File: src/rtl/uart_mem_dump_pkg.sv
// Shared UART timing defaults and the bit-period derivation used by the serial blocks.
package uart_mem_dump_pkg;

    localparam int DEF_CLK_HZ = 25_000_000;
    localparam int DEF_BAUD   = 57600;

    // Integer-truncated clocks per serial bit.
    function automatic int clks_per_bit(input int clk_hz, input int baud);
        return clk_hz / baud;
    endfunction

endpackage

File: src/rtl/uart_tx_byte.sv
// 8N1 byte serializer: start bit, d0..d7 LSB first, stop bit, each held one bit period.
module uart_tx_byte
    import uart_mem_dump_pkg::*;
#(
    parameter int CLK_HZ = DEF_CLK_HZ,
    parameter int BAUD   = DEF_BAUD
) (
    input  logic       clk_ram,
    input  logic       reset,
    input  logic       tx_valid,
    input  logic [7:0] tx_data,
    output logic       tx_ready,
    output logic       tx_done,
    output logic       txd
);

    localparam int CPB = clks_per_bit(CLK_HZ, BAUD);
    localparam int BW  = $clog2(CPB + 1);

    logic          active_reg;
    logic [BW-1:0] baud_cnt_reg;
    logic [3:0]    bit_idx_reg;
    logic [7:0]    shreg_reg;
    logic          txd_reg;
    logic          bit_end;

    assign bit_end  = active_reg && (baud_cnt_reg == BW'(CPB - 1));
    assign tx_ready = !active_reg;
    assign tx_done  = bit_end && (bit_idx_reg == 4'd9);
    assign txd      = txd_reg;

    // bit_idx: 0 = start, 1..8 = data, 9 = stop
    always_ff @(posedge clk_ram or negedge reset) begin
        if (!reset) begin
            active_reg   <= 1'b0;
            baud_cnt_reg <= '0;
            bit_idx_reg  <= 4'd0;
            shreg_reg    <= 8'h00;
            txd_reg      <= 1'b1;
        end else if (!active_reg) begin
            if (tx_valid) begin
                active_reg   <= 1'b1;
                shreg_reg    <= tx_data;
                bit_idx_reg  <= 4'd0;
                baud_cnt_reg <= '0;
                txd_reg      <= 1'b0;
            end
        end else if (bit_end) begin
            baud_cnt_reg <= '0;
            if (bit_idx_reg == 4'd9) begin
                active_reg <= 1'b0;
            end else begin
                bit_idx_reg <= bit_idx_reg + 4'd1;
                if (bit_idx_reg == 4'd8) begin
                    txd_reg <= 1'b1;
                end else begin
                    txd_reg   <= shreg_reg[0];
                    shreg_reg <= {1'b0, shreg_reg[7:1]};
                end
            end
        end else begin
            baud_cnt_reg <= baud_cnt_reg + 1'b1;
        end
    end

endmodule

File: src/rtl/uart_mem_dump.sv
// RAM read-back over UART: on start, fetches DUMP_LEN bytes from DUMP_BASE one at a time
// through the ask_for_ram/ram_grant handshake and streams them out as 8N1 frames.
module uart_mem_dump
    import uart_mem_dump_pkg::*;
#(
    parameter int                    CLK_HZ     = DEF_CLK_HZ,
    parameter int                    BAUD       = DEF_BAUD,
    parameter int                    ADDR_WIDTH = 11,
    parameter logic [ADDR_WIDTH-1:0] DUMP_BASE  = 11'h200,
    parameter int                    DUMP_LEN   = 1024
) (
    input  logic                  clk_ram,
    input  logic                  reset,
    input  logic                  start,
    output logic                  ask_for_ram,
    input  logic                  ram_grant,
    output logic [ADDR_WIDTH-1:0] ram_raddr,
    input  logic [7:0]            ram_rdata,
    output logic                  serial_txd,
    output logic                  busy,
    output logic                  done
);

    localparam int CNT_W = $clog2(DUMP_LEN + 1);

    localparam logic [2:0] S_IDLE  = 3'd0;
    localparam logic [2:0] S_REQ   = 3'd1;
    localparam logic [2:0] S_ADDR  = 3'd2;
    localparam logic [2:0] S_LATCH = 3'd3;
    localparam logic [2:0] S_SEND  = 3'd4;
    localparam logic [2:0] S_DONE  = 3'd5;

    generate
        if (DUMP_LEN < 1) begin : g_len_check
            $error("uart_mem_dump: DUMP_LEN must be >= 1");
        end
    endgenerate

    logic [2:0]       state_reg, state_next;
    logic [CNT_W-1:0] cnt_reg, cnt_next;
    logic             armed_reg;
    logic             last_byte;
    logic             tx_valid, tx_ready, tx_done;

    assign last_byte = (cnt_reg == CNT_W'(DUMP_LEN - 1));

    // armed_reg stays low for the first edge after reset release, so a start
    // coinciding with the release is not taken.
    always_ff @(posedge clk_ram or negedge reset) begin
        if (!reset) begin
            state_reg <= S_IDLE;
            cnt_reg   <= '0;
            armed_reg <= 1'b0;
        end else begin
            state_reg <= state_next;
            cnt_reg   <= cnt_next;
            armed_reg <= 1'b1;
        end
    end

    always_comb begin
        state_next = state_reg;
        cnt_next   = cnt_reg;
        case (state_reg)
            S_IDLE: begin
                if (start && armed_reg) begin
                    state_next = S_REQ;
                    cnt_next   = '0;
                end
            end
            S_REQ:   if (ram_grant) state_next = S_ADDR;
            S_ADDR:  state_next = ram_grant ? S_LATCH : S_REQ;
            // A lost grant discards the read; the same cnt is re-requested.
            S_LATCH: begin
                if (!ram_grant)    state_next = S_REQ;
                else if (tx_ready) state_next = S_SEND;
            end
            S_SEND: begin
                if (tx_done) begin
                    if (last_byte) begin
                        state_next = S_DONE;
                    end else begin
                        cnt_next   = cnt_reg + 1'b1;
                        state_next = S_REQ;
                    end
                end
            end
            S_DONE:  state_next = S_IDLE;
            default: state_next = S_IDLE;
        endcase
    end

    always_comb begin
        ask_for_ram = (state_reg == S_REQ) || (state_reg == S_ADDR) || (state_reg == S_LATCH);
        busy        = (state_reg != S_IDLE) && (state_reg != S_DONE);
        done        = (state_reg == S_DONE);
        tx_valid    = (state_reg == S_LATCH) && ram_grant && tx_ready;
        ram_raddr   = DUMP_BASE + ADDR_WIDTH'(cnt_reg);
    end

    uart_tx_byte #(
        .CLK_HZ (CLK_HZ),
        .BAUD   (BAUD)
    ) u_tx (
        .clk_ram  (clk_ram),
        .reset    (reset),
        .tx_valid (tx_valid),
        .tx_data  (ram_rdata),
        .tx_ready (tx_ready),
        .tx_done  (tx_done),
        .txd      (serial_txd)
    );

endmodule

File: config.mk
export PLATFORM = ihp-sg13g2
export DESIGN_NAME = uart_mem_dump
export DESIGN_NICKNAME = d
export VERILOG_FILES = /design/src/rtl/uart_mem_dump_pkg.sv /design/src/rtl/uart_tx_byte.sv /design/src/rtl/uart_mem_dump.sv
export SDC_FILE = /design/constraint.sdc
export NUM_CORES = 1
export LEC_CHECK = 0
export ABC_AREA = 1
export BUFFER_PORTS_ARGS = -buffer_cell sg13g2_buf_2
export CAP_MARGIN = 25
export CELL_PAD_IN_SITES_DETAIL_PLACEMENT = 0
export CELL_PAD_IN_SITES_GLOBAL_PLACEMENT = 1
export CORE_ASPECT_RATIO = 2
export CORE_MARGIN = 22
export CORE_UTILIZATION = 35
export CTS_BUF_LIST = sg13g2_buf_8
export CTS_CLUSTER_DIAMETER = 200
export DETAILED_ROUTE_END_ITERATION = 8
export HOLD_SLACK_MARGIN = 0.08
export PLACE_DENSITY = 0.77
export SLEW_MARGIN = 20
export SYNTH_ARGS = -nofsm -noshare
export SYNTH_HDL_FRONTEND = slang
export SYNTH_SLANG_ARGS = --single-unit
export TNS_END_PERCENT = 100
File: constraint.sdc
create_clock -name clk_ram -period 1.35 [get_ports clk_ram]
set_clock_uncertainty 0.15 [all_clocks]
set_input_delay 0.27 -clock clk_ram [delete_from_list [all_inputs] [get_ports clk_ram]]
set_output_delay 0.27 -clock clk_ram [all_outputs]
set_load 0.02 [all_outputs]
==> metrics list, run 1 <==
* CORE AREA: 0.0105 mm^2
- The worst pin sits at a relative slew slack of 89.9%.
- Leakage dissipation: 377 nW
* Share of the synthesized area in compound gates (AO/OA/AOI/OAI): 11.1%
- Category of the worst setup path capture point: flop
- Sequential area share after synthesis: 49.4%
- Pin count of the biggest net entering global routing: 9
- Worst skew pair latency: 170 ps
- The initial antenna violation count was 0.
- Reg clk slew, reported paths: 30 ps
- After clock tree synthesis, the flow added hold-fix buffers numbering 0.
- Wires add up to 7.27 mm.
* Number of routed nets with antenna violations: 0
- Buffers and inverters on the worst path: 2
- The setup path with the least slack is of type reg -> reg.
- Number of flip-flops under the largest register name: 11
- The floorplan has 38 rows.
- The die covers 0.0224 mm^2.
* Wire length of the first global-routing pass: 11.6 mm
* Commonest non-fill, non-tap cell in the layout: nand2_1
* Max-slew violation count: 0
* Routed length on Metal4: 181 um
- Final min period: 1340 ps
* Slew @ Worst Pin: 254 ps
- Maximum buffer depth of the clock tree: 2
- In this run the mean area of a mapped cell was 13.9 um^2.
- Layout fillers: 670
* Result of the run: finished clean
- Summing all multi-input logic gate instances after layout gives 0.00163 mm^2.
- Post-route worst hold slack: 133 ps
- Routability-driven placement finished with a final weighted congestion of 0.500.
- In the final routing, the length of wire on Metal2 measures 4.62 mm.
* Type of the most critical hold path: in -> reg
- In the synthesized netlist, mux cells make up 0% of the area.
- Peak clock frequency supported by timing: 0.748 GHz
- Cell area after synthesis: 0.00377 mm^2
* Die width: 117 um
- In this run the clock root is driven by a buf_8.
- The worst path uses 99.1% of the clock period.
- IR analysis of the VDD net gives a maximum drop of 0.00619 V.
* Worst Path Max Fanout: 4
- After the flow finishes, the layout carries non-filler instances totaling 361.
- Number of global-route vias before repair: 1876
* Starting DRC count in detailed routing: 92
- Maximum capacitance violations: 0
- Total number of clock tree sinks: 38
- After detailed routing, the average wire length per cell comes to 20.1 um.
- For this run the aggregate overflow at the end of global routing stands at 0.
- Summing the areas of all and, or, nand and nor instances in the mapped netlist gives 30.0% of the synthesized area.
* HPWL Detailed: 5.82 mm
* Count of inserted antenna diode cells: 0
- Sequential cell area: 0.00187 mm^2
* IO Pins: 27
- Count of unique library cells instantiated by Yosys: 25
- The slowest stage of the critical path is the dfrbpq_2 cell.
- Initial Utilization: 36.0%
- Highest signal layer in the routed design: Metal4
- The number of hold-slack violations in the final timing report was 0.
- Power spread over the standard cell area amounts to 489 mW/mm^2.
- Setup repair after global routing missed its margin: true
* Synthesis Warnings: 1
* Fraction of layout cells with a size suffix above 1: 22.2%
* Routed vias: 1894
- For the worst setup path, the data arrival time is 1240 ps.
- Quantity of I/O buffers inserted on ports: 26
* Syn Nets: 283
* DRC: 0
- Required time of the worst setup path: 1260 ps
* Number of placed instances with taps included: 343
* Cell-by-cell listing of the critical path: nand2_2, nor3_2, nand3_1, nor3_2, nand2_2, nor2_2, inv_2, nand2_2, buf_2, nand2_1, nand2_1
- After synthesis, the largest family of logic cells by area is simple AND/OR/NAND/NOR gates.
* Sum of internal, switching and leakage power: 0.00231 W
- The number of max-fanout violations in the final report came to 0.
* H-tree lvl count: 3
* Cell with the most instances on the worst path: nand2_2
- GRT Total Usage: 4.84%
- Routed length on Metal3: 2.46 mm
- TritonCTS clock tree: built
- Tap Count: 0
- Counting the buffers created by CTS gives 9.
* Pre-antenna DRT Iters: 4
- After synthesis the netlist holds a flip-flop and latch count of 38.
- Via density per instance: 5.25
- Commonest non-fill, non-tap cells in the layout: nand2_1, buf_1, buf_2, dfrbpq_1, o21ai_1
- Sort of element at the start of the critical path: flop
- Xor and xnor area share after synthesis: 0.770%
- The area growth from synthesis to layout is 25.4%.
- The kind of cell with the highest combined delay along the critical path is simple AND/OR/NAND/NOR gates.
- Post-Syn Instances: 271
- Final setup fails: 0
* Delay of the slowest cell on the worst path: 180 ps
* Die H: 191 um
- For this run, the post-layout net count is 373.
==> synthesized netlist by cell type (all sizes together) <==
cell | n | area, um^2
nand4 | 2 | 21.8
nand3 | 11 | 99.8
inv | 34 | 192
nor2b | 3 | 27.2
xor2 | 1 | 14.5
a21oi | 12 | 114
and2 | 2 | 18.1
dfrbpq | 38 | 1860
xnor2 | 1 | 14.5
nor4 | 2 | 21.8
o21ai | 31 | 281
a22oi | 2 | 21.7
buf | 15 | 131
nand2 | 63 | 475
nor3 | 11 | 122
nor2 | 27 | 207
tiehi | 1 | 7.26
and3 | 1 | 12.7
nand2b | 14 | 127
==> per-stage QoR <==
step	utilization, %	cell area, um^2	worst slack [ps]	setup TNS, ps
after floorplan	-	3780	29.0	0
after CTS	44.4	4650	-0.536	-1.03
final	45.1	4730	12.5	0
after detailed placement	41.9	4390	-64.7	-547
after global placement	41.9	4390	-22.0	-125
after global routing	45.1	4730	-106	-1130
==> tightest hold or removal path, delay by kind of cell <==
family	cells	cell delay, ps
buffers and inverters	1	60
AOI/OAI and AO/OA	1	60
and+or+nand+nor	1	40
==> cells by family after synthesis <==
group                  count (synthesis)
AND/OR/NAND/NOR                      136
buffers and inverters                 49
AO/OA/AOI/OAI                         45
flip-flops                            38
XOR/XNOR                               2
other                                  1
==> path summary, 6_finish.rpt <==
path | start | end | slack [ps] | cells after the start
setup / recovery | cnt_reg[1]$_DFFE_PN0P_ | cnt_reg[1]$_DFFE_PN0P_ | 10 | 11
hold / removal | ram_rdata[7] | u_tx.shreg_reg[7]$_DFFE_PN0P_ | 130 | 3
setup reg to reg | cnt_reg[1]$_DFFE_PN0P_ | cnt_reg[1]$_DFFE_PN0P_ | 10 | 11
hold reg to reg | u_tx.shreg_reg[3]$_DFFE_PN0P_ | u_tx.shreg_reg[3]$_DFFE_PN0P_ | 140 | 2
max in group asynchronous | reset | cnt_reg[5]$_DFFE_PN0P_ | 540 | 2
min in group asynchronous | reset | cnt_reg[1]$_DFFE_PN0P_ | 190 | 1
==> cell type report <==
type / instances / share of cell area [%]
repair buffers: 94 / 16.9
inverters: 34 / 4.18
clock inverters: 2 / 0.230
multi-input cells: 183 / 34.5
flip-flops and latches: 38 / 39.6
tie cells: 1 / 0.154
clock buffers: 9 / 4.49
==> power by group <==
part,internal (W),switching [W],total [W]
Combinational,0.0000171,0.0000186,0.0000358
Clock,0.000493,0.000298,0.000791
Sequential,0.00148,0.000000241,0.00148
Total,0.00199,0.000317,0.00231
==> metal layers <==
| layer | global-route usage, % | vias up |
|---|---|---|
| Metal2 | 14.9 | 792 |
| Metal4 | 0 | 0 |
| Metal5 | 0 | - |
| Metal1 | - | 1069 |
| Metal3 | 5.71 | 33 |
==> what timing repair did <==
action,CTS,global route
resized for setup,4,14
endpoints found under the setup margin,19,23
pin swaps,0,12
setup buffers,2,6
(Power assumes the default switching activity.)
==> run 2, diff against run 1 <==
--- a/config.mk
+++ b/config.mk
@@ -5,7 +5,6 @@
 export SDC_FILE = /design/constraint.sdc
 export NUM_CORES = 1
 export LEC_CHECK = 0
-export ABC_AREA = 1
 export BUFFER_PORTS_ARGS = -buffer_cell sg13g2_buf_2
 export CAP_MARGIN = 25
 export CELL_PAD_IN_SITES_DETAIL_PLACEMENT = 0
@@ -17,7 +16,7 @@
 export CTS_CLUSTER_DIAMETER = 200
 export DETAILED_ROUTE_END_ITERATION = 8
 export HOLD_SLACK_MARGIN = 0.08
-export PLACE_DENSITY = 0.77
+export PLACE_DENSITY = 0.75
 export SLEW_MARGIN = 20
 export SYNTH_ARGS = -nofsm -noshare
 export SYNTH_HDL_FRONTEND = slang
==> metrics list, run 2 <==
- The first global-routing pass estimated 13.0 mm of wire.
- The clock passes through at most 2 buffers.
- For this design the static power due to leakage is 405 nW.
- Count of non-filler cells in the finished layout: 321
- For this block, the routed nets add up to 8.52 mm of wire.
- For the worst setup path, the data arrival time is 1220 ps.
- Number of routed nets with antenna violations: 0
- Number of global-route vias before repair: 1892
- For this run, the number of Yosys warnings is 1.
* Count of state elements after synthesis: 38
- The number of max-fanout violations in the final report came to 0.
* HPWL Detailed: 6.81 mm
- Maximum vdd drop: 0.00416 V
- Final setup fails: 0
- Cell family contributing the most delay on the critical path: simple AND/OR/NAND/NOR gates
- The number of nets handed over by synthesis was 253.
* Setup Crit Path Kind: reg -> reg
* H-tree lvl count: 3
* TritonCTS clock tree: built
* Count of unique library cells instantiated by Yosys: 33
- Via density per instance: 6.04
- In the post-synthesis netlist, the biggest area contributors are dfrbpq_1, mux2_1, nand2_1.
- The top cell type by area accounts for 47.3% of the synthesized area.
* Pre-antenna DRT Iters: 4
- The floorplan has 39 rows.
- Starting DRC count in detailed routing: 149
* Slack of the critical path: 31.2 ps
- Max transition margin: 89.1%
* Root Buffer Master: buf_8
* Final min period: 1320 ps
* Fraction of layout cells with a size suffix above 1: 20.9%
- Routed vias: 1940
- In the routed design, unresolved DRC markers number 0.
* Total number of clock tree sinks: 38
- Relative to the synthesized area, the layout overhead comes to 23.5%.
- The synthesized design spends more area on one cell type than any other, namely dfrbpq_1.
- Setup repair after global routing missed its margin: true
* Global route total overflow: 0
* Register-to-Register Setup Slack: 30 ps
- GRT Total Usage: 5.36%
- For this run, the top clock speed supported by timing is 0.758 GHz.
* Maximum capacitance violations: 0
- At the pin with the least slew margin, the transition time is 273 ps.
- Sort of element at the start of the critical path: flop
- The die covers 0.0231 mm^2.
- Counting the fill cells in the layout gives 714.
- Sequential area share after synthesis: 47.3%
* Reg clk slew, reported paths: 30 ps
- 27 I/O pins were placed.
* Cell area after synthesis: 0.00394 mm^2
- Worst Path Max Fanout: 8
- Number of flip-flops under the largest register name: 11
* Prevailing post-synth register cell: dfrbpq_1
* Multi-input combinational cell area: 0.00191 mm^2
- For this configuration, the core starts out at a cell density of 35.7%.
- The repair_antennas step left the layout with diodes totalling 0.
* Commonest non-fill, non-tap cells in the layout: buf_1, dfrbpq_1, buf_2, nand2_1, o21ai_1
- The worst hold path belongs to the class reg -> reg.
* Result of the run: finished clean
* Number of placed instances with taps included: 300
- Average cell area after synthesis: 16.3 um^2
- On the worst path, the slowest cell contributes a delay of 200 ps.
- Counting the buffers created by CTS gives 9.
- After clock tree synthesis, the flow added hold-fix buffers numbering 0.
- Max stage delay cell, worst path: dfrbpq_2
- Cell-by-cell listing of the critical path: nand4_1, nor4_2, a21oi_2, nand3b_1, buf_8, mux2_1
- Most frequently used cell type in the post-synthesis netlist: dfrbpq_1
- Summing all flip-flop and latch instances after layout gives 0.00187 mm^2.
* Routability Congestion: 0.465
* Power density of the placed cells: 547 mW/mm^2
* Worst skew pair latency: 170 ps
- Nets: 333
* Commonest non-fill, non-tap cell in the layout: buf_1
- CORE AREA: 0.0110 mm^2
- Quantity of I/O buffers inserted on ports: 26
- Tap Count: 0
- Post-Syn Instances: 241
- Category of the worst setup path capture point: flop
- The die is 194 um tall.
- Synth top cells by count: dfrbpq_1, nand2_1, o21ai_1
- Die width: 119 um
- Dividing the final minimum period by the clock period gives 97.7%.
- Final Hold Vio Count: 0
* Required time of the worst setup path: 1250 ps
- Max-slew violation count: 0
* Initial antenna violation count: 0
- Pin count of the biggest net entering global routing: 9
* Buffers and inverters on the worst path: 1
* Setup slack after placement: -36.7 ps
* Average detailed-routed wire length per instance: 26.5 um
==> run 2: routing by layer <==
layer   vias up  track usage, %  wire length [um]
Metal5        -               0                 0
Metal4        0               0               482
Metal3       55            5.60              2580
Metal2      854            17.5              5460
Metal1     1031               -                 -
==> run 2: power breakdown <==
group          switching [W]  internal (W)
registers          0.0000267       0.00156
clock network       0.000300      0.000493
logic               0.000163      0.000117
==> run 2: tightest hold or removal path: cells and delay by family (launching register included) <==
| family | cells | cell delay [ps] |
|---|---|---|
| DFF | 1 | 180 |
| and+or+nand+nor | 1 | 40 |
| AOI/OAI and AO/OA | 1 | 40 |
==> run 2: cell families (layout without fill, tap and decap cells) <==
kind of cell | count (synthesis) | after routing | synth area share [%]
AND/OR/NAND/NOR | 110 | 110 | 27.0
buffers and inverters | 27 | 107 | 4.70
other | 1 | 1 | 0.184
multiplexers | 15 | 15 | 6.91
XOR/XNOR | 9 | 9 | 3.32
AO/OA/AOI/OAI | 41 | 41 | 10.6
flip-flops | 38 | 38 | 47.3
==> run 2: path summary, 6_finish.rpt <==
kind                                              endpoint  cells after the start                              from
max                                 cnt_reg[0]$_DFFE_PN0P_                      6  u_tx.baud_cnt_reg[7]$_DFFE_PN0P_
min                        u_tx.bit_idx_reg[3]$_DFFE_PN0P_                      2   u_tx.bit_idx_reg[3]$_DFFE_PN0P_
max reg2reg                         cnt_reg[0]$_DFFE_PN0P_                      6  u_tx.baud_cnt_reg[7]$_DFFE_PN0P_
min reg2reg                u_tx.bit_idx_reg[3]$_DFFE_PN0P_                      2   u_tx.bit_idx_reg[3]$_DFFE_PN0P_
max in group asynchronous           cnt_reg[2]$_DFFE_PN0P_                      2                             reset
min in group asynchronous           cnt_reg[9]$_DFFE_PN0P_                      1                             reset
==> run 2: stage by stage <==
| stage | TNS [ps] | power, W | util, % | hold slack [ps] | area (um^2) |
|---|---|---|---|---|---|
| detailed placement | -200 | 0.00187 | 40.2 | 127 | 4440 |
| CTS | 0 | 0.00267 | 42.5 | 135 | 4690 |
| global route | -60.9 | 0.00275 | 44.1 | 164 | 4860 |
| floorplan | 0 | 0.00174 | - | 112 | 3940 |
| global placement | -179 | 0.00186 | 40.2 | 136 | 4440 |
| finish | 0 | 0.00266 | 44.1 | 136 | 4860 |
==> run 2: timing repair <==
item                                    CTS  global route
setup buffers                             1             9
hold endpoints to repair                  0             0
gates resized for setup                   1            18
endpoints found under the setup margin   10            20
pin swaps                                 3            10
cloned                                    0             0
==> run 2: final cells by class <==
| cell class | instances | area share [%] |
|---|---|---|
| sequential | 38 | 38.4 |
| clock buffer | 9 | 4.37 |
| multi-input combinational | 175 | 39.2 |
| inverter | 11 | 1.23 |
| timing repair buffer | 85 | 16.4 |
| clock inverter | 2 | 0.224 |
| tie | 1 | 0.149 |
==> run 3, diff against run 2 <==
--- a/config.mk
+++ b/config.mk
@@ -6,7 +6,6 @@
 export NUM_CORES = 1
 export LEC_CHECK = 0
 export BUFFER_PORTS_ARGS = -buffer_cell sg13g2_buf_2
-export CAP_MARGIN = 25
 export CELL_PAD_IN_SITES_DETAIL_PLACEMENT = 0
 export CELL_PAD_IN_SITES_GLOBAL_PLACEMENT = 1
 export CORE_ASPECT_RATIO = 2
==> constraint.sdc (replaced) <==
create_clock -name clk_ram -period 1.35 [get_ports clk_ram]
set_clock_uncertainty 0.15 [all_clocks]
set_input_delay 0.135 -clock clk_ram [delete_from_list [all_inputs] [get_ports clk_ram]]
set_output_delay 0.135 -clock clk_ram [all_outputs]
set_load 0.02 [all_outputs]
==> metrics list, run 3 (same netlist as run 2, synthesis figures left out) <==
- The run finished with clean final reports.
* Metal2 layer wirelength in the final routing: 5.57 mm
- Commonest non-fill, non-tap cell in the layout: buf_1
- Dividing the detail-routed wire length by the instance count gives 26.6 um.
- Routed vias: 2048
- Final design utilization: 44.4%
* Wire length of the first global-routing pass: 13.1 mm
- Maximum buffer depth of the clock tree: 2
* Global route total overflow: 0
* Category of the worst setup path capture point: flop
- Cells with a size suffix above 1 make up 19.5% of the layout.
- At the pin with the least slew margin, the transition time is 248 ps.
- The count of final max-slew check failures came to 0.
- TritonCTS built the clock tree.
* Setup Crit Path Kind: reg -> reg
- Leakage dissipation: 403 nW
- Summing all placed instances gives a cell area of 0.00445 mm^2.
- The floorplan step set the die width to 119 um.
- Setup repair after global routing could not meet its margin everywhere.
* Count of inserted antenna diode cells: 0
* DRC: 0
- The number of max-fanout violations in the final report was 0.
- The floorplan step defined a die boundary enclosing 0.0231 mm^2.
- Cell with the most instances on the worst path: buf_4
- Setup slack on the worst reg-to-reg path comes out at 20 ps.
- Type of the most critical hold path: in -> reg
- Worst Path Max Fanout: 8
- The region available for standard cell placement spans 0.0110 mm^2.
- In this run, CTS created clock tree buffers numbering 9.
- 27 I/O pins were placed.
- Final Hold Vio Count: 0
* HPWL Detailed: 6.71 mm
* Initial antenna violation count: 0
- Via density per instance: 6.22
* Delay of the slowest cell on the worst path: 180 ps
- Overall routed net length: 8.74 mm
- The die is 194 um tall.
- Nets: 341
- H-tree lvl count: 3
- Sum of internal, switching and leakage power: 0.00266 W
* Sort of element at the start of the critical path: flop
- Layout fillers: 705
- Across the run, the number of max-cap violations was 0.
- Routed length on Metal4: 507 um
- Across the whole layout, storage elements account for 0.00187 mm^2.
- In this run the core area contains 39 standard-cell rows.
- Across the placement rows, the number of tap cells is 0.
- Power spread over the standard cell area amounts to 543 mW/mm^2.
- Required time of the worst setup path: 1260 ps
* Highest signal layer in the routed design: Metal5
- Final min period: 1330 ps
- VDD sags by at most 0.00230 V.
* Routability Congestion: 0.469
* Total number of clock tree sinks: 38
- Setup violations remaining at the end of the flow were counted as 0.
- Final Cycle Share: 98.7%
- Number of global-route vias before repair: 1861
- The signal on the critical path passes through buf_4, nor2b_1, nor2b_2, nand3_1, nand3b_1, buf_4, mux2_1.
* Reg clk slew, reported paths: 30 ps
* Root Buffer Master: buf_8
* Max stage delay cell, worst path: dfrbpq_1
- The multi-input combinational cells in the finished layout cover a total of 0.00191 mm^2.
- Detailed routing placed a total of 2.66 mm of wire on Metal3.
- Across every metal layer, demand over resource in global routing totals 5.48%.
* Worst skew pair latency: 170 ps
* Commonest non-fill, non-tap cells in the layout: buf_1, dfrbpq_1, buf_2, nand2_1, o21ai_1
- Final non-filler cell area: 0.00490 mm^2
- The register with the most flip-flops in the layout has 11 of them.
* Max transition margin: 90.1%
- Among cell families on the critical path, the largest total delay comes from simple AND/OR/NAND/NOR gates.
* Starting DRC count in detailed routing: 128
* Pre-antenna DRT Iters: 4
- Pin count of the biggest net entering global routing: 9
- Crit path DAT: 1240 ps
- Static timing analysis puts the maximum clock frequency at 0.751 GHz.
- The initial utilization of the core area, before any placement, comes to 35.7%.
- The critical path contains buffers and inverters numbering 2 combined.
- Number of routed nets with antenna violations: 0
- From synthesis to final layout, the design area changed by 24.6%.
- Quantity of I/O buffers inserted on ports: 26
[run 3: metrics by stage]
stage / worst slack [ps] / TNS, ps / hold slack [ps] / std cells
CTS: 5.49 / 0 / 85.3 / 320
detailed placement: -71.7 / -536 / 135 / 304
finish: 18.1 / 0 / 95.9 / 329
global placement: -20.6 / -85.3 / 127 / 304
global route: -40.7 / -110 / 92.0 / 329
floorplan: 0.623 / 0 / 82.0 / 241
[run 3: final timing paths]
check	start	endpoint	cells past startpoint
max	state_reg[2]$_DFFE_PN0P_	cnt_reg[0]$_DFFE_PN0P_	7
min	ram_rdata[0]	u_tx.shreg_reg[0]$_DFFE_PN0P_	3
max reg2reg	state_reg[2]$_DFFE_PN0P_	cnt_reg[0]$_DFFE_PN0P_	7
min reg2reg	u_tx.bit_idx_reg[3]$_DFFE_PN0P_	u_tx.bit_idx_reg[3]$_DFFE_PN0P_	2
max in group asynchronous	reset	u_tx.baud_cnt_reg[0]$_DFFE_PN0P_	3
min in group asynchronous	reset	cnt_reg[8]$_DFFE_PN0P_	2
[run 3: report_power, final]
| group | switching, W | internal [W] |
|---|---|---|
| Combinational | 0.000163 | 0.000113 |
| Clock | 0.000305 | 0.000493 |
| Sequential | 0.0000279 | 0.00156 |
| Total | 0.000496 | 0.00217 |
[run 3: final cells by class]
| class | instances | area share (%) |
|---|---|---|
| multi-input combinational | 175 | 39.0 |
| inverter | 11 | 1.22 |
| sequential | 38 | 38.0 |
| tie | 1 | 0.148 |
| clock buffer | 9 | 4.33 |
| timing repair buffer | 93 | 17.1 |
| clock inverter | 2 | 0.222 |
[run 3: routing by layer]
metal / up-vias / global-route usage (%)
Metal1: 1048 / -
Metal2: 936 / 17.9
Metal3: 62 / 5.57
Metal4: 2 / 0.253
Metal5: - / 0
[run 3: worst register-to-register path, delay by kind of cell, from the launching register on]
family / cells / stage delay, ps
simple gates: 4 / 480
mux: 1 / 160
flops: 1 / 180
buf+inv: 2 / 250
[run 3: what timing repair did]
action,CTS,global route
gates resized for setup,2,13
endpoints found under the hold margin,5,0
hold buffers,4,0
setup endpoints to repair,9,21
gates cloned,0,0
setup buffers,1,9
pin swaps,0,10
